This run uses the ASAP7 PDK with modified .lib files. The gates' delay, capacitance and power values were changed, so the results differ from those of the original ASAP7. The other PDK files (.lef, .gds, wire RC) are unchanged.

===== config.mk =====
export PLATFORM = asap7
export DESIGN_NAME = pwm_bank_ctrl
export DESIGN_NICKNAME = d
export VERILOG_FILES = /design/src/rtl/pwm_bank_pkg.sv /design/src/rtl/pwm_cmp_cell.sv /design/src/rtl/pwm_bank_ctrl.sv
export SDC_FILE = /design/constraint.sdc
export NUM_CORES = 2
export LEC_CHECK = 0
export ABC_AREA = 1
export BUFFER_PORTS_ARGS = -buffer_cell BUFx2_ASAP7_75t_R
export CORE_ASPECT_RATIO = 0.75
export CORE_MARGIN = 1
export CORE_UTILIZATION = 30
export CORNER = TC
export CTS_CLUSTER_DIAMETER = 8
export CTS_CLUSTER_SIZE = 12
export DETAILED_ROUTE_END_ITERATION = 8
export PLACE_DENSITY = 0.55
export SYNTH_ARGS = -nofsm -noshare
export SYNTH_HDL_FRONTEND = slang
export SYNTH_SLANG_ARGS = --single-unit
export TC_NLDM_LIB_FILES = /design/modified/asap7sc7p5t_AO_RVT_TT_nldm_211120.lib /design/modified/asap7sc7p5t_INVBUF_RVT_TT_nldm_220122.lib /design/modified/asap7sc7p5t_OA_RVT_TT_nldm_211120.lib /design/modified/asap7sc7p5t_SIMPLE_RVT_TT_nldm_211120.lib /design/modified/asap7sc7p5t_SEQ_RVT_TT_nldm_220123.lib

===== constraint.sdc =====
# times in ps, capacitances in fF
create_clock -name clk -period 3970 [get_ports clk]
set_input_delay 198.5 -clock clk [delete_from_list [all_inputs] [get_ports clk]]
set_output_delay 198.5 -clock clk [all_outputs]
set_load 1 [all_outputs]

===== src/rtl/pwm_bank_pkg.sv =====
// Shared elaboration helpers and types for the PWM bank.
// Latency: none (types and constant functions only).
// Backpressure: not applicable.
package pwm_bank_pkg;

   localparam int DUTY_W_DEFAULT = 11;

   typedef logic [DUTY_W_DEFAULT-1:0] duty_t;

   typedef enum logic {
      ST_IDLE    = 1'b0,
      ST_PENDING = 1'b1
   } pend_state_t;

   // Smallest r with 2**r >= v.
   function automatic int clog2(input int v);
      int r;
      r = 0;
      for (int i = 0; (1 << i) < v; i++) begin
         r = i + 1;
      end
      return r;
   endfunction

   // PWM period in ticks for a given duty width: all-ones duty means always high.
   function automatic int period(input int dw);
      return (1 << dw) - 1;
   endfunction

endpackage


===== src/rtl/pwm_cmp_cell.sv =====
// One PWM channel: phase-shifted counter position compared against the live duty.
// Latency: output registered on the tick edge where the counter takes the compared value.
// Backpressure: none; free-running on tick.
module pwm_cmp_cell
   import pwm_bank_pkg::*;
#(
   parameter int OFFSET = 0,
   parameter int DUTY_W = 11
) (
   input  logic              clk,
   input  logic              rst,
   input  logic              tick,
   input  logic [DUTY_W-1:0] cnt_nxt,
   input  logic              stag_nxt,
   input  logic [DUTY_W-1:0] duty_nxt,
   output logic              pwm
);
   localparam int PERIOD = period(DUTY_W);

   logic [DUTY_W:0]   sum;
   logic [DUTY_W-1:0] pos;

   // Phase-shifted position; OFFSET < PERIOD so a single conditional subtract wraps it.
   always_comb begin
      sum = {1'b0, cnt_nxt} + (DUTY_W+1)'(OFFSET);
      if (sum >= (DUTY_W+1)'(PERIOD)) begin
         sum = sum - (DUTY_W+1)'(PERIOD);
      end
      pos = stag_nxt ? sum[DUTY_W-1:0] : cnt_nxt;
   end

   // Compare against the value the counter, duty and mode take on this edge, so pwm stays aligned with cnt.
   always_ff @(posedge clk or posedge rst) begin
      if (rst) begin
         pwm <= 1'b0;
      end else if (tick) begin
         pwm <= (pos < duty_nxt);
      end
   end

endmodule


===== src/rtl/pwm_bank_ctrl.sv =====
// Multi-channel PWM engine with shadow duty bank committed atomically at the period wrap.
// Latency: write lands in shadow next clk; commit goes live at the next period wrap.
// Backpressure: wr_ready low while a commit is pending, so a committed frame cannot be altered.
module pwm_bank_ctrl
   import pwm_bank_pkg::*;
#(
   parameter  int CH_COUNT     = 64,
   parameter  int DUTY_W       = 11,
   parameter  int PRESCALE     = 1,
   parameter  int STAGGER_STEP = 32,
   localparam int ADDR_W       = clog2(CH_COUNT)
) (
   input  logic                clk,
   input  logic                rst,
   input  logic                wr_valid,
   output logic                wr_ready,
   input  logic [ADDR_W-1:0]   wr_addr,
   input  logic [DUTY_W-1:0]   wr_data,
   output logic                wr_err,
   input  logic                commit,
   input  logic                stagger_en,
   output logic                pending,
   output logic                period_start,
   output logic [CH_COUNT-1:0] pwm_out
);
   localparam int PERIOD = period(DUTY_W);
   localparam int PS_W   = clog2(PRESCALE + 1);

   typedef logic [DUTY_W-1:0] cell_duty_t;

   logic [PS_W-1:0]   ps_q;
   logic [DUTY_W-1:0] cnt_q;
   logic [DUTY_W-1:0] cnt_nxt;
   logic              tick;
   logic              wrap;
   logic              load;
   logic              rdy_q;
   logic              stag_q;
   logic              stag_nxt;
   logic              wr_fire;
   logic              addr_ok;
   cell_duty_t        shadow_q [CH_COUNT];
   cell_duty_t        active_q [CH_COUNT];
   pend_state_t       state_q;
   pend_state_t       state_d;

   assign tick     = (ps_q == PS_W'(PRESCALE - 1));
   assign wrap     = tick && (cnt_q == DUTY_W'(PERIOD - 1));
   assign cnt_nxt  = wrap ? '0 : cnt_q + DUTY_W'(1);
   assign pending  = (state_q == ST_PENDING);
   assign load     = wrap && pending;
   assign stag_nxt = wrap ? stagger_en : stag_q;
   assign wr_ready = rdy_q && !pending;
   assign wr_fire  = wr_valid && wr_ready;
   assign addr_ok  = (int'(wr_addr) < CH_COUNT);

   // Prescaler and period counter; cnt only moves on a tick.
   always_ff @(posedge clk or posedge rst) begin
      if (rst) begin
         ps_q  <= '0;
         cnt_q <= '0;
      end else begin
         ps_q <= tick ? '0 : ps_q + PS_W'(1);
         if (tick) begin
            cnt_q <= cnt_nxt;
         end
      end
   end

   // Registered status pulses, ready enable and the stagger mode latched only at the wrap.
   always_ff @(posedge clk or posedge rst) begin
      if (rst) begin
         rdy_q        <= 1'b0;
         period_start <= 1'b0;
         wr_err       <= 1'b0;
         stag_q       <= 1'b0;
      end else begin
         rdy_q        <= 1'b1;
         period_start <= wrap;
         wr_err       <= wr_fire && !addr_ok;
         stag_q       <= stag_nxt;
      end
   end

   // Pending state register.
   always_ff @(posedge clk or posedge rst) begin
      if (rst) begin
         state_q <= ST_IDLE;
      end else begin
         state_q <= state_d;
      end
   end

   // Commit arms the pending state; the wrap applies it. A commit while pending is ignored.
   always_comb begin
      state_d = state_q;
      case (state_q)
         ST_IDLE:    if (commit) state_d = ST_PENDING;
         ST_PENDING: if (wrap)   state_d = ST_IDLE;
         default:    state_d = ST_IDLE;
      endcase
   end

   // Shadow bank; out-of-range addresses are dropped and flagged on wr_err.
   always_ff @(posedge clk or posedge rst) begin
      if (rst) begin
         for (int k = 0; k < CH_COUNT; k++) begin
            shadow_q[k] <= '0;
         end
      end else if (wr_fire && addr_ok) begin
         shadow_q[wr_addr] <= wr_data;
      end
   end

   // Active bank copied whole from shadow at the wrap that ends a pending commit.
   always_ff @(posedge clk or posedge rst) begin
      if (rst) begin
         for (int k = 0; k < CH_COUNT; k++) begin
            active_q[k] <= '0;
         end
      end else if (load) begin
         for (int k = 0; k < CH_COUNT; k++) begin
            active_q[k] <= shadow_q[k];
         end
      end
   end

   for (genvar k = 0; k < CH_COUNT; k++) begin : g_ch
      pwm_cmp_cell #(
         .OFFSET ((k * STAGGER_STEP) % PERIOD),
         .DUTY_W (DUTY_W)
      ) u_cell (
         .clk      (clk),
         .rst      (rst),
         .tick     (tick),
         .cnt_nxt  (cnt_nxt),
         .stag_nxt (stag_nxt),
         .duty_nxt (load ? shadow_q[k] : active_q[k]),
         .pwm      (pwm_out[k])
      );
   end

endmodule


===== asap7_excerpts/config.mk =====
# Some lines of asap7/config.mk
# A value set with ?= is a default, which the design's own settings replace.
export DONT_USE_CELLS          = *x1p*_ASAP7* *xp*_ASAP7*
export DONT_USE_CELLS          += SDF* ICG*
export MIN_ROUTING_LAYER       ?= M2
export MIN_CLK_ROUTING_LAYER   ?= M4
export MAX_ROUTING_LAYER       ?= M7

===== asap7_excerpts/tech.lef =====
# Some lines of asap7/lef/asap7_tech_1x_201209.lef
LAYER M2
  TYPE ROUTING ;
  DIRECTION HORIZONTAL ;
  WIDTH 0.018 ;
  PITCH 0.045 0.036 ;
END M2
LAYER M3
  TYPE ROUTING ;
  DIRECTION VERTICAL ;
  PITCH 0.036 ;
  WIDTH 0.018 ;
END M3
LAYER M4
  TYPE ROUTING ;
  DIRECTION HORIZONTAL ;
  PITCH 0.048 ;
  WIDTH 0.024 ;
END M4
LAYER M5
  TYPE ROUTING ;
  DIRECTION VERTICAL ;
  PITCH 0.048 ;
  WIDTH 0.024 ;
END M5
LAYER M6
  TYPE ROUTING ;
  DIRECTION HORIZONTAL ;
  PITCH 0.064 ;
  WIDTH 0.032 ;
END M6
LAYER M7
  TYPE ROUTING ;
  DIRECTION VERTICAL ;
  PITCH 0.064 ;
  WIDTH 0.032 ;
  TYPE ROUTING ;
  DIRECTION VERTICAL ;
END M7
# Some lines of asap7/lef/asap7sc7p5t_28_R_1x_220121a.lef
SITE asap7sc7p5t
  CLASS CORE ;
  SIZE 0.054 BY 0.270 ;
END asap7sc7p5t

===== asap7_excerpts/setRC.tcl =====
# Some lines of asap7/setRC.tcl
# Resistance in kohm and capacitance in fF, per um of wire. Final timing uses extracted values instead.
set_layer_rc -layer M2 -resistance 4.62311E-02 -capacitance 1.84542E-01
set_layer_rc -layer M3 -resistance 3.63251E-02 -capacitance 1.53955E-01
set_layer_rc -layer M4 -resistance 2.03083E-02 -capacitance 1.89434E-01
set_layer_rc -layer M5 -resistance 1.93005E-02 -capacitance 1.71593E-01
set_layer_rc -layer M6 -resistance 1.18619E-02 -capacitance 1.76146E-01
set_layer_rc -layer M7 -resistance 1.25311E-02 -capacitance 1.47030E-01
set_wire_rc -signal -resistance 3.23151E-02 -capacitance 1.73323E-01
set_wire_rc -clock -resistance 5.13971E-02 -capacitance 1.44549E-01

===== asap7_excerpts/modified/cells.lib =====
/* modified .lib (not the original values) */
/* Excerpt of the modified library that the flow read. It holds, for a selection of cell families,
   the type with the most instances after synthesis. It also covers part of the worst setup path
   after layout. Some of that path's arcs have their delay table, with only the index points near
   the path's slews and loads. Where several tables fit an arc's edges, the slowest sets its delay;
   tables that set no delay on this path are left out. The other tables are samples, cut to their
   first index points. Units and nominal conditions, the same in each file, are given once.
   Everything else is left out. */
/* /design/modified/asap7sc7p5t_AO_RVT_TT_nldm_211120.lib (modified) */
library (asap7sc7p5t_AO_RVT_TT_nldm_211120) {
  delay_model : table_lookup;
  capacitive_load_unit (1,ff);
  leakage_power_unit : "1pW";
  time_unit : "1ps";
  voltage_unit : "1V";
  nom_voltage : 0.7;
  lu_table_template (delay_template_7x7_x1) {
    variable_1 : input_net_transition;
    variable_2 : total_output_net_capacitance;
  }
  power_lut_template (power_template_7x7_x1) {
    variable_1 : input_transition_time;
    variable_2 : total_output_net_capacitance;
  }
  cell (AO21x1_ASAP7_75t_R) {
    area : 0.08748;
    leakage_power () {
      value : 111.626;
    }
    pin (Y) {
      direction : output;
      function : "(A1 * A2) + (B)";
      max_capacitance : 46.08;
      internal_power () {
        related_pin : "B";
        when : "(!A1 * !A2)";
        rise_power (power_template_7x7_x1) {
          index_1 ("5, 10");
          index_2 ("0.72, 1.44");
          values ( \
            "0.0798469, 0.0830495", \
            "0.0765605, 0.0795822" \
          );
        }
      }
    }
    pin (A1) {
      direction : input;
      capacitance : 0.461501;
      rise_capacitance : 0.461501;
      fall_capacitance : 0.454408;
    }
    pin (A2) {
      direction : input;
      capacitance : 0.473117;
      rise_capacitance : 0.473117;
      fall_capacitance : 0.472776;
    }
    pin (B) {
      direction : input;
      capacitance : 0.473712;
      rise_capacitance : 0.468543;
      fall_capacitance : 0.473712;
    }
  }
  cell (AOI21x1_ASAP7_75t_R) {
    area : 0.11664;
    pin (Y) {
      direction : output;
      function : "(!A1 * !B) + (!A2 * !B)";
      max_capacitance : 23.04;
      timing () {
        related_pin : "B";
        timing_sense : negative_unate;
        timing_type : combinational;
        when : "(A1 * !A2)";
        cell_rise (delay_template_7x7_x1) {
          index_1 ("80, 160, 320");
          index_2 ("2.88, 5.76");
          values ( \
            "25.6994, 35.1952", \
            "33.8982, 46.3798", \
            "44.4833, 61.4147" \
          );
        }
      }
    }
    pin (A1) {
      direction : input;
      capacitance : 0.923392;
      rise_capacitance : 0.912029;
      fall_capacitance : 0.923392;
    }
    pin (A2) {
      direction : input;
      capacitance : 0.79953;
      rise_capacitance : 0.79953;
      fall_capacitance : 0.798846;
    }
    pin (B) {
      direction : input;
      capacitance : 0.941527;
      rise_capacitance : 0.941527;
      fall_capacitance : 0.939892;
    }
  }
}
/* /design/modified/asap7sc7p5t_INVBUF_RVT_TT_nldm_220122.lib (modified) */
library (asap7sc7p5t_INVBUF_RVT_TT_nldm_211120) {
  lu_table_template (delay_template_7x7_x1) {
    variable_1 : input_net_transition;
    variable_2 : total_output_net_capacitance;
  }
  cell (BUFx2_ASAP7_75t_R) {
    area : 0.0729;
    leakage_power () {
      value : 139.155;
    }
    pin (Y) {
      direction : output;
      function : "A";
      max_capacitance : 92.16;
    }
    pin (A) {
      direction : input;
      capacitance : 0.470166;
      rise_capacitance : 0.470166;
      fall_capacitance : 0.470122;
    }
  }
  cell (BUFx6f_ASAP7_75t_R) {
    area : 0.1458;
    pin (Y) {
      direction : output;
      function : "A";
      max_capacitance : 184.32;
      timing () {
        related_pin : "A";
        timing_sense : positive_unate;
        timing_type : combinational;
        cell_rise (delay_template_7x7_x1) {
          index_1 ("160, 320");
          index_2 ("46.08, 92.16");
          values ( \
            "43.5186, 62.3481", \
            "51.0939, 69.8432" \
          );
        }
      }
    }
    pin (A) {
      direction : input;
      capacitance : 1.05853;
      rise_capacitance : 1.05749;
      fall_capacitance : 1.05853;
    }
  }
  cell (INVx1_ASAP7_75t_R) {
    area : 0.04374;
    leakage_power () {
      value : 48.6009;
    }
    pin (Y) {
      direction : output;
      function : "!A";
      max_capacitance : 46.08;
    }
    pin (A) {
      direction : input;
      capacitance : 0.495942;
      rise_capacitance : 0.495942;
      fall_capacitance : 0.495718;
    }
  }
  cell (INVx4_ASAP7_75t_R) {
    area : 0.08748;
    pin (Y) {
      direction : output;
      function : "!A";
      max_capacitance : 184.32;
      timing () {
        related_pin : "A";
        timing_sense : negative_unate;
        timing_type : combinational;
        cell_rise (delay_template_7x7_x1) {
          index_1 ("40, 80, 160");
          index_2 ("23.04, 46.08, 92.16");
          values ( \
            "32.0703, 50.3117, 87.048", \
            "43.2465, 62.2465, 98.976", \
            "59.3996, 84.788, 123.493" \
          );
        }
      }
    }
    pin (A) {
      direction : input;
      capacitance : 1.86916;
      rise_capacitance : 1.86888;
      fall_capacitance : 1.86916;
    }
  }
}
/* /design/modified/asap7sc7p5t_OA_RVT_TT_nldm_211120.lib (modified) */
library (asap7sc7p5t_OA_RVT_TT_nldm_211120) {
  lu_table_template (delay_template_7x7_x1) {
    variable_1 : input_net_transition;
    variable_2 : total_output_net_capacitance;
  }
  cell (OA21x2_ASAP7_75t_R) {
    area : 0.10206;
    pin (Y) {
      direction : output;
      function : "(A1 * B) + (A2 * B)";
      max_capacitance : 92.16;
      timing () {
        related_pin : "A2";
        timing_sense : positive_unate;
        timing_type : combinational;
        cell_fall (delay_template_7x7_x1) {
          index_1 ("20, 40");
          index_2 ("23.04, 46.08");
          values ( \
            "35.9756, 56.3047", \
            "39.2271, 59.5426" \
          );
        }
      }
    }
    pin (A1) {
      direction : input;
      capacitance : 0.399372;
      rise_capacitance : 0.393944;
      fall_capacitance : 0.399372;
    }
    pin (A2) {
      direction : input;
      capacitance : 0.421122;
      rise_capacitance : 0.420425;
      fall_capacitance : 0.421122;
    }
    pin (B) {
      direction : input;
      capacitance : 0.412311;
      rise_capacitance : 0.412311;
      fall_capacitance : 0.40688;
    }
  }
  cell (OAI21x1_ASAP7_75t_R) {
    area : 0.11664;
    leakage_power () {
      value : 165.3;
    }
    pin (Y) {
      direction : output;
      function : "(!A1 * !A2) + (!B)";
      max_capacitance : 46.08;
    }
    pin (A1) {
      direction : input;
      capacitance : 0.800928;
      rise_capacitance : 0.800928;
      fall_capacitance : 0.789876;
    }
    pin (A2) {
      direction : input;
      capacitance : 0.685798;
      rise_capacitance : 0.685798;
      fall_capacitance : 0.685744;
    }
    pin (B) {
      direction : input;
      capacitance : 0.900497;
      rise_capacitance : 0.898956;
      fall_capacitance : 0.900497;
    }
  }
}
/* /design/modified/asap7sc7p5t_SIMPLE_RVT_TT_nldm_211120.lib (modified) */
library (asap7sc7p5t_SIMPLE_RVT_TT_nldm_211120) {
  lu_table_template (delay_template_7x7_x1) {
    variable_1 : input_net_transition;
    variable_2 : total_output_net_capacitance;
  }
  power_lut_template (power_template_7x7_x1) {
    variable_1 : input_transition_time;
    variable_2 : total_output_net_capacitance;
  }
  cell (AND2x2_ASAP7_75t_R) {
    area : 0.08748;
    leakage_power () {
      value : 130.314;
    }
    pin (Y) {
      direction : output;
      function : "(A * B)";
      max_capacitance : 92.16;
      timing () {
        related_pin : "A";
        timing_sense : positive_unate;
        timing_type : combinational;
        cell_rise (delay_template_7x7_x1) {
          index_1 ("5, 10, 20");
          index_2 ("1.44, 2.88");
          values ( \
            "14.9124, 17.6622", \
            "15.842, 18.5835", \
            "17.6136, 20.3504" \
          );
        }
      }
    }
    pin (A) {
      direction : input;
      capacitance : 0.45916;
      rise_capacitance : 0.45916;
      fall_capacitance : 0.446598;
    }
    pin (B) {
      direction : input;
      capacitance : 0.500006;
      rise_capacitance : 0.499724;
      fall_capacitance : 0.500006;
    }
  }
  cell (MAJx2_ASAP7_75t_R) {
    area : 0.13122;
    leakage_power () {
      value : 182.876;
    }
    pin (Y) {
      direction : output;
      function : "(A * B) + (A * C) + (B * C)";
      max_capacitance : 92.16;
      timing () {
        related_pin : "A";
        timing_sense : positive_unate;
        timing_type : combinational;
        cell_rise (delay_template_7x7_x1) {
          index_1 ("5, 10, 20");
          index_2 ("1.44, 2.88");
          values ( \
            "17.8813, 21.0543", \
            "19.0985, 22.2652", \
            "21.7676, 24.9219" \
          );
        }
      }
    }
    pin (A) {
      direction : input;
      capacitance : 0.591642;
      rise_capacitance : 0.591281;
      fall_capacitance : 0.591642;
    }
    pin (B) {
      direction : input;
      capacitance : 1.11643;
      rise_capacitance : 1.10758;
      fall_capacitance : 1.11643;
    }
    pin (C) {
      direction : input;
      capacitance : 0.94942;
      rise_capacitance : 0.94942;
      fall_capacitance : 0.948596;
    }
  }
  cell (NAND2x1_ASAP7_75t_R) {
    area : 0.08748;
    leakage_power () {
      value : 165.136;
    }
    pin (Y) {
      direction : output;
      function : "(!A) + (!B)";
      max_capacitance : 46.08;
      timing () {
        related_pin : "B";
        timing_sense : negative_unate;
        timing_type : combinational;
        cell_fall (delay_template_7x7_x1) {
          index_1 ("5, 10");
          index_2 ("0.72, 1.44");
          values ( \
            "3.3916, 4.50308", \
            "4.23474, 5.34274" \
          );
        }
      }
    }
    pin (A) {
      direction : input;
      capacitance : 0.722834;
      rise_capacitance : 0.722834;
      fall_capacitance : 0.696399;
    }
    pin (B) {
      direction : input;
      capacitance : 0.722942;
      rise_capacitance : 0.721855;
      fall_capacitance : 0.722942;
    }
  }
  cell (NOR2x1_ASAP7_75t_R) {
    area : 0.08748;
    leakage_power () {
      value : 141.969;
    }
    pin (Y) {
      direction : output;
      function : "(!A * !B)";
      max_capacitance : 46.08;
      timing () {
        related_pin : "B";
        timing_sense : negative_unate;
        timing_type : combinational;
        cell_rise (delay_template_7x7_x1) {
          index_1 ("10, 20, 40, 80");
          index_2 ("5.76, 11.52, 23.04");
          values ( \
            "18.6529, 32.7945, 60.9843", \
            "20.7249, 34.8199, 62.9282", \
            "24.8518, 38.9831, 67.1145", \
            "32.6773, 47.5916, 75.8961" \
          );
        }
      }
      internal_power () {
        related_pin : "B";
        rise_power (power_template_7x7_x1) {
          index_1 ("5, 10, 20");
          index_2 ("0.72, 1.44");
          values ( \
            "0.241766, 0.246504", \
            "0.234101, 0.241392", \
            "0.228838, 0.232723" \
          );
        }
      }
    }
    pin (A) {
      direction : input;
      capacitance : 0.781061;
      rise_capacitance : 0.75172;
      fall_capacitance : 0.781061;
    }
    pin (B) {
      direction : input;
      capacitance : 0.7934;
      rise_capacitance : 0.7934;
      fall_capacitance : 0.791474;
    }
  }
  cell (OR2x2_ASAP7_75t_R) {
    area : 0.08748;
    leakage_power () {
      value : 186.231;
    }
    pin (Y) {
      direction : output;
      function : "(A) + (B)";
      max_capacitance : 92.16;
      timing () {
        related_pin : "A";
        timing_sense : positive_unate;
        timing_type : combinational;
        cell_rise (delay_template_7x7_x1) {
          index_1 ("5, 10, 20");
          index_2 ("1.44, 2.88");
          values ( \
            "17.008, 20.1093", \
            "18.6297, 21.7456", \
            "21.7252, 24.8009" \
          );
        }
      }
    }
    pin (A) {
      direction : input;
      capacitance : 0.440844;
      rise_capacitance : 0.431048;
      fall_capacitance : 0.440844;
    }
    pin (B) {
      direction : input;
      capacitance : 0.453065;
      rise_capacitance : 0.453065;
      fall_capacitance : 0.452016;
    }
  }
  cell (TIEHIx1_ASAP7_75t_R) {
    area : 0.04374;
    leakage_power () {
      value : 0.964516;
    }
    pin (H) {
      direction : output;
      function : "1";
    }
  }
  cell (XOR2x2_ASAP7_75t_R) {
    area : 0.16038;
    leakage_power () {
      value : 208.187;
    }
    pin (Y) {
      direction : output;
      function : "(A * !B) + (!A * B)";
      max_capacitance : 92.16;
      timing () {
        related_pin : "A";
        timing_sense : positive_unate;
        timing_type : combinational;
        when : "!B";
        cell_rise (delay_template_7x7_x1) {
          index_1 ("5, 10");
          index_2 ("1.44, 2.88");
          values ( \
            "12.7665, 14.9317", \
            "13.4351, 15.5987" \
          );
        }
      }
    }
    pin (A) {
      direction : input;
      capacitance : 0.810337;
      rise_capacitance : 0.738449;
      fall_capacitance : 0.810337;
    }
    pin (B) {
      direction : input;
      capacitance : 0.855387;
      rise_capacitance : 0.855387;
      fall_capacitance : 0.848617;
    }
  }
}
/* /design/modified/asap7sc7p5t_SEQ_RVT_TT_nldm_220123.lib (modified) */
library (asap7sc7p5t_SEQ_RVT_TT_nldm_220123) {
  lu_table_template (delay_template_7x7) {
    variable_1 : input_net_transition;
    variable_2 : total_output_net_capacitance;
  }
  power_lut_template (passive_power_template_7x1) {
    variable_1 : input_transition_time;
  }
  cell (DFFASRHQNx1_ASAP7_75t_R) {
    area : 0.37908;
    leakage_power () {
      value : 334.724;
    }
    pin (QN) {
      direction : output;
      function : "IQN";
      max_capacitance : 46.08;
      timing () {
        related_pin : "CLK";
        timing_sense : non_unate;
        timing_type : rising_edge;
        cell_rise (delay_template_7x7) {
          index_1 ("5, 10");
          index_2 ("0.72, 1.44");
          values ( \
            "38.9774, 42.9192", \
            "40.2881, 44.2287" \
          );
        }
      }
    }
    pin (CLK) {
      direction : input;
      capacitance : 0.342545;
      rise_capacitance : 0.342545;
      fall_capacitance : 0.341211;
      internal_power () {
        when : "(!D * !RESETN * !SETN * !QN)";
        rise_power (passive_power_template_7x1) {
          index_1 ("5, 10, 20");
          values ( \
            "0.237642, 0.235056, 0.230713" \
          );
        }
      }
    }
    pin (D) {
      direction : input;
      capacitance : 0.415642;
      rise_capacitance : 0.415642;
      fall_capacitance : 0.413479;
    }
    pin (RESETN) {
      direction : input;
      capacitance : 0.547445;
      rise_capacitance : 0.547445;
      fall_capacitance : 0.54562;
    }
    pin (SETN) {
      direction : input;
      capacitance : 0.798793;
      rise_capacitance : 0.797158;
      fall_capacitance : 0.798793;
    }
    ff (IQN,IQNN) {
      clear : "!SETN";
      clocked_on : "CLK";
      next_state : "!D";
      preset : "!RESETN";
    }
  }
}

(results with the modified .lib)
# The excerpt's cells in the synthesized netlist
[synth_cell_usage]
columns = ["cell", "count", "area_um2"]
rows = [
  ["NOR2x1", 2055, 179.771],
  ["AO21x1", 1725, 150.903],
  ["NAND2x1", 1511, 132.182],
  ["DFFASRHQNx1", 1487, 563.692],
  ["INVx1", 1423, 62.242],
  ["BUFx2", 1238, 90.250],
  ["OAI21x1", 570, 66.485],
  ["XOR2x2", 249, 39.935],
  ["AOI21x1", 225, 26.244],
  ["OA21x2", 181, 18.473],
  ["AND2x2", 83, 7.261],
  ["OR2x2", 30, 2.624],
  ["MAJx2", 17, 2.231],
  ["BUFx6f", 15, 2.187],
  ["INVx4", 1, 0.087],
  ["TIEHIx1", 1, 0.044],
  ["types not in the excerpt (32)", 863, 120.664],
  ["all cells", 11674, 1465.275],
]

# Cell delays on the worst setup path of the routed design
# Loads are pin plus wire capacitance. Wire resistance can move a delay away from a plain table lookup.
[layout_launch]
path_kind = "input to register"
port_arrival_ps = 198.5
[layout_path_arcs]
columns = ["cell", "arc", "edge_in_out", "input_wire_delay_ps", "in_slew_ps", "fanout", "output_load_fF", "cell_delay_ps", "t_out_ps"]
rows = [
  ["BUFx2", "A->Y", "rise->rise", 0.0, 0.1, 1, 0.61, 8.2, 206.7],
  ["INVx1", "A->Y", "rise->fall", 0.1, 4.3, 1, 3.50, 11.0, 217.7],
  ["OA21x2", "A2->Y", "fall->fall", 1.9, 22.9, 27, 32.36, 36.1, 255.7],
  ["INVx4", "A->Y", "fall->rise", 15.7, 84.6, 68, 71.58, 62.3, 333.7],
  ["BUFx6f", "A->Y", "rise->rise", 50.3, 211.6, 72, 77.81, 32.0, 416.0],
  ["NOR2x2", "B->Y", "rise->fall", 48.6, 166.5, 9, 6.35, 31.3, 495.9],
  ["NOR2x1", "B->Y", "fall->rise", 0.6, 36.2, 15, 20.95, 57.8, 554.3],
  ["INVx1", "A->Y", "rise->fall", 2.0, 125.0, 5, 11.15, 60.0, 616.3],
  ["AOI21x1", "B->Y", "fall->rise", 8.4, 89.8, 3, 3.37, 28.2, 652.9],
  ["NOR2x1", "B->Y", "rise->fall", 0.6, 40.4, 1, 0.91, 10.3, 663.9],
  ["NAND2x1", "B->Y", "fall->rise", 0.1, 10.4, 1, 0.75, 5.4, 669.4],
  ["NAND2x1", "B->Y", "rise->fall", 0.1, 8.1, 1, 0.96, 4.3, 673.7],
  ["OAI21x1", "B->Y", "fall->rise", 0.1, 5.0, 2, 1.63, 4.2, 677.9],
  ["NOR2x1", "A->Y", "rise->fall", 0.1, 12.6, 1, 0.85, 7.4, 685.4],
  ["NAND2x1", "B->Y", "fall->rise", 0.1, 7.5, 1, 0.73, 4.9, 690.3],
  ["NAND2x1", "A->Y", "rise->fall", 0.0, 6.7, 1, 1.10, 4.7, 695.0],
  ["AOI21x1", "A2->Y", "fall->rise", 0.1, 5.5, 1, 0.47, 6.1, 701.3],
]
[layout_path_end]
arrival_ps = 701.3
t_required_ps = 4027.0
slack_ps = 3325.7

(results with the modified .lib)
==> flow_metrics.py <==
metrics = {
    "status": {
        "status": "complete, but fails checks",
        "violations": "max-slew violations",
    },
    "sta": {
        "finalWorstSetupSlack_ps": 3326,
        "finalHoldViolations": 0,
        "maxSlewHeadroom_pct": -3.54,
        "max_freq_mhz": 1550,
        "min_period_over_period_pct": 16.2,
        "fin_hold_ws_ps": 36.6,
        "finalCriticalPeriod_ps": 644,
        "skew_ps": 9.23,
        "rsz0062_at_grt": "no",
        "worst_slew_pin_slew_ps": 331,
        "setup_viol": 0,
        "slew_viol_final": 22,
        "finalSetupTns_ps": 0,
    },
    "global_routing": {
        "use_m4_pct": 3.99,
        "first_global_vias": 83000,
        "grt_max_degree": 125,
        "track_usage_pct": 9.98,
        "grt_pass1_wl_um": 60600,
        "top_usage_layer": "M2",
        "m3_usage_pct": 18.3,
        "grt_overflow": 0,
        "globalRoutem2Util_pct": 25.6,
    },
    "synthesis": {
        "synthSimpleGateAreaFrac_pct": 26.9,
        "async_flop_share_pct": 100,
        "ys_warn_count": 1,
        "syn_inst": 11700,
        "synth_compound_area_share_pct": 19.7,
        "synth_comb_area_leader": "simple AND/OR/NAND/NOR gates",
        "ys_ff_latch": 1487,
        "synthDistinctLibCells": 48,
        "synthXorXnorAreaFrac_pct": 3.43,
        "dominantRegCellSynth": "DFFASRHQNx1",
        "seq_area_frac_synth_pct": 38.5,
        "synthAdderAreaFrac_pct": 0.152,
        "avgSynthCellArea_sq_um": 0.126,
        "syn-cell-area_sq_mm": 0.00147,
    },
    "worst_hold_path": {
        "min_path_type": "reg2reg",
        "worstHoldStart": "active_q[693]",
    },
    "clocking": {
        "cts_sinks": 1487,
        "clockBufferDepth": 4,
        "postCtsSetupBuffers": 0,
        "ctsHoldBuffers": 0,
        "insertion_delay_ps": 78,
        "clk_pin_slew_worst_paths_ps": 8,
        "cts_tree": "built",
        "ctsResizeCount": 0,
        "cts_buffers": 153,
        "clockRootBuffer": "BUFx16f",
        "cts.htree.levels": 4,
    },
    "cells_and_area": {
        "instances_no_fill": 13000,
        "fin_area_sq_mm": 0.00154,
        "fin_util_pct": 31.7,
        "layout.nets": 12200,
        "n_fill_cell": 22500,
        "synthToLayoutAreaGrowth_pct": 5.11,
        "num_antenna_cells": 0,
        "drive_above_1_share_pct": 9.73,
    },
    "floorplan": {
        "die_area_sq_mm": 0.00517,
        "die_h_um": 62.5,
        "rows": 223,
        "die_x_um": 82.7,
        "ios": 90,
        "core_sq_mm": 0.00485,
        "start_util_pct": 30.2,
    },
    "placed_design": {
        "placed_area_sq_mm": 0.00147,
        "dpl.cell_count": 12800,
        "hpwl_um": 30000,
        "port_buffers": 88,
        "pre_cts_ws_ps": 3306,
        "gp_congestion": 0.633,
    },
    "worst_setup_path": {
        "cp-end-kind": "flip-flop",
        "critPathMaxFanout": 72,
        "r2r_start": "cnt_q[4]",
        "worst-setup-path-type": "in2reg",
        "crit_path_start_kind": "input pin",
        "worstPathRequired_ps": 4027,
        "crit_start": "stagger_en",
        "arrival_ps": 701,
    },
    "drt": {
        "via_per_inst": 7.94,
        "ant_nets": 0,
        "firstDrtPassIters": 4,
        "drtIter0Drc": 2553,
        "vias": 103000,
        "routed_wl_um": 44500,
        "drc": 0,
        "wl_per_cell_um": 3.43,
    },
    "pwr": {
        "p_leak_nw": 1620,
        "powerDensity_mw_per_mm2": 518,
        "irDropWorstVdd_uv": 409,
        "fin_total_pwr_mw": 0.798,
    },
    "run": {
        "max_cap_viol_count": 0,
    },
}
-- cell usage in the layout (no fill, tap or decap), types with 37 or more instances in the layout --
cell	count
AO21x1	1725
NAND3x1	267
AND3x1	45
AOI22x1	37
OA21x2	181
OAI22x1	69
INVx2	66
NOR3x1	38
NOR2x1	2055
NAND2x2	59
XOR2x2	249
BUFx3	64
AND2x2	83
BUFx2	90
NOR2x2	43
XNOR2x2	47
INVx1	1406
TIEHIx1	1488
DFFASRHQNx1	1487
AOI21x1	225
OAI21x1	570
NAND2x1	1511
BUFx24	140
-- flip-flops by register name, indices dropped and copies added, names as in the netlist --
| signal | cells |
|---|---|
| active_q | 704 |
| rdy_q | 1 |
| pending | 1 |
| period_start | 1 |
| shadow_q | 704 |
| cnt_q | 11 |
| stag_q | 1 |
| g_ch.u_cell.pwm | 64 |
-- critical path, stage by stage --
cell and delay, ps:
BUFx2 8, INVx1 11, OA21x2 36, INVx4 62
BUFx6f 32, NOR2x2 31, NOR2x1 58, INVx1 60
AOI21x1 28, NOR2x1 10, NAND2x1 5, NAND2x1 4
OAI21x1 4, NOR2x1 7, NAND2x1 5, NAND2x1 5
AOI21x1 6
-- final timing paths --
kind | end | slack, ps | cells past startpoint
setup / recovery | g_ch[29].u_cell.pwm | 3326 | 17
hold / removal | active_q[693] | 37 | 1
setup reg to reg | g_ch[35].u_cell.pwm | 3341 | 18
hold reg to reg | active_q[693] | 37 | 1
max in group asynchronous | shadow_q[301] | 3466 | 6
min in group asynchronous | shadow_q[380] | 134 | 2
-- metal layers --
metal	up-vias	wire length [um]
M4	638	6260
M5	61	668
M2	59800	17800
M1	35100	-
M7	-	22
M3	7348	19500
M6	10	186
-- power breakdown --
group          total, mW  switching, mW  leakage [nW]  internal (mW)
clock              0.553          0.159           115          0.393
sequential         0.218       0.000207           243          0.217
combinational     0.0277         0.0244          1260        0.00203
-- area by class of cell --
class | instances | area [sq um] | share of cell area [%]
repair buffers | 182 | 16.6 | 1.08
clock inverters | 8 | 1.60 | 0.104
clock buffers | 165 | 68.4 | 4.44
flip-flops and latches | 1487 | 564 | 36.6
multi-input cells | 7370 | 736 | 47.8
well taps | 783 | 22.8 | 1.48
inverters | 1482 | 66.1 | 4.29
tie cells | 1489 | 65.1 | 4.23
-- cells in the mapped netlist (2+ instances only) --
library cell / n / area, sq um
INVx1: 1423 / 62.2
AO211x2: 3 / 0.700
OR3x1: 11 / 0.962
OR2x2: 30 / 2.62
AND3x1: 45 / 3.94
BUFx3: 68 / 5.95
XNOR2x2: 47 / 7.54
AO21x1: 1725 / 151
NOR2x1: 2055 / 180
AOI22x1: 37 / 5.39
BUFx2: 1238 / 90.3
XNOR2x1: 6 / 1.05
NOR2x2: 43 / 6.27
XOR2x2: 249 / 39.9
NAND2x1: 1511 / 132
INVx3: 7 / 0.510
XOR2x1: 10 / 1.75
AND2x4: 3 / 0.437
NAND3x2: 10 / 2.92
AOI211x1: 10 / 1.75
DFFASRHQNx1: 1487 / 564
OA21x2: 181 / 18.5
OAI21x1: 570 / 66.5
BUFx6f: 15 / 2.19
MAJx2: 17 / 2.23
AND2x2: 83 / 7.26
BUFx4f: 11 / 1.28
AOI21x1: 225 / 26.2
AOI221x1: 3 / 0.612
NAND3x1: 267 / 42.8
NOR3x1: 38 / 6.09
INVx2: 51 / 2.97
AO22x1: 24 / 3.15
NOR3x2: 2 / 0.583
NAND2x2: 59 / 8.60
AO32x1: 7 / 0.816
OA22x2: 17 / 2.48
OA211x2: 8 / 0.933
OAI22x1: 69 / 10.1
-- kinds of logic (layout without fill, tap and decap cells) --
logic type | after synthesis | in the layout
simple gates | 4159 | 4159
compound gates | 2882 | 2882
buf+inv | 2815 | 1837
flops | 1487 | 1487
xor+xnor | 312 | 312
fa+ha+maj | 17 | 17
other cells | 2 | 1489
Power figures use the tool's default switching activity.
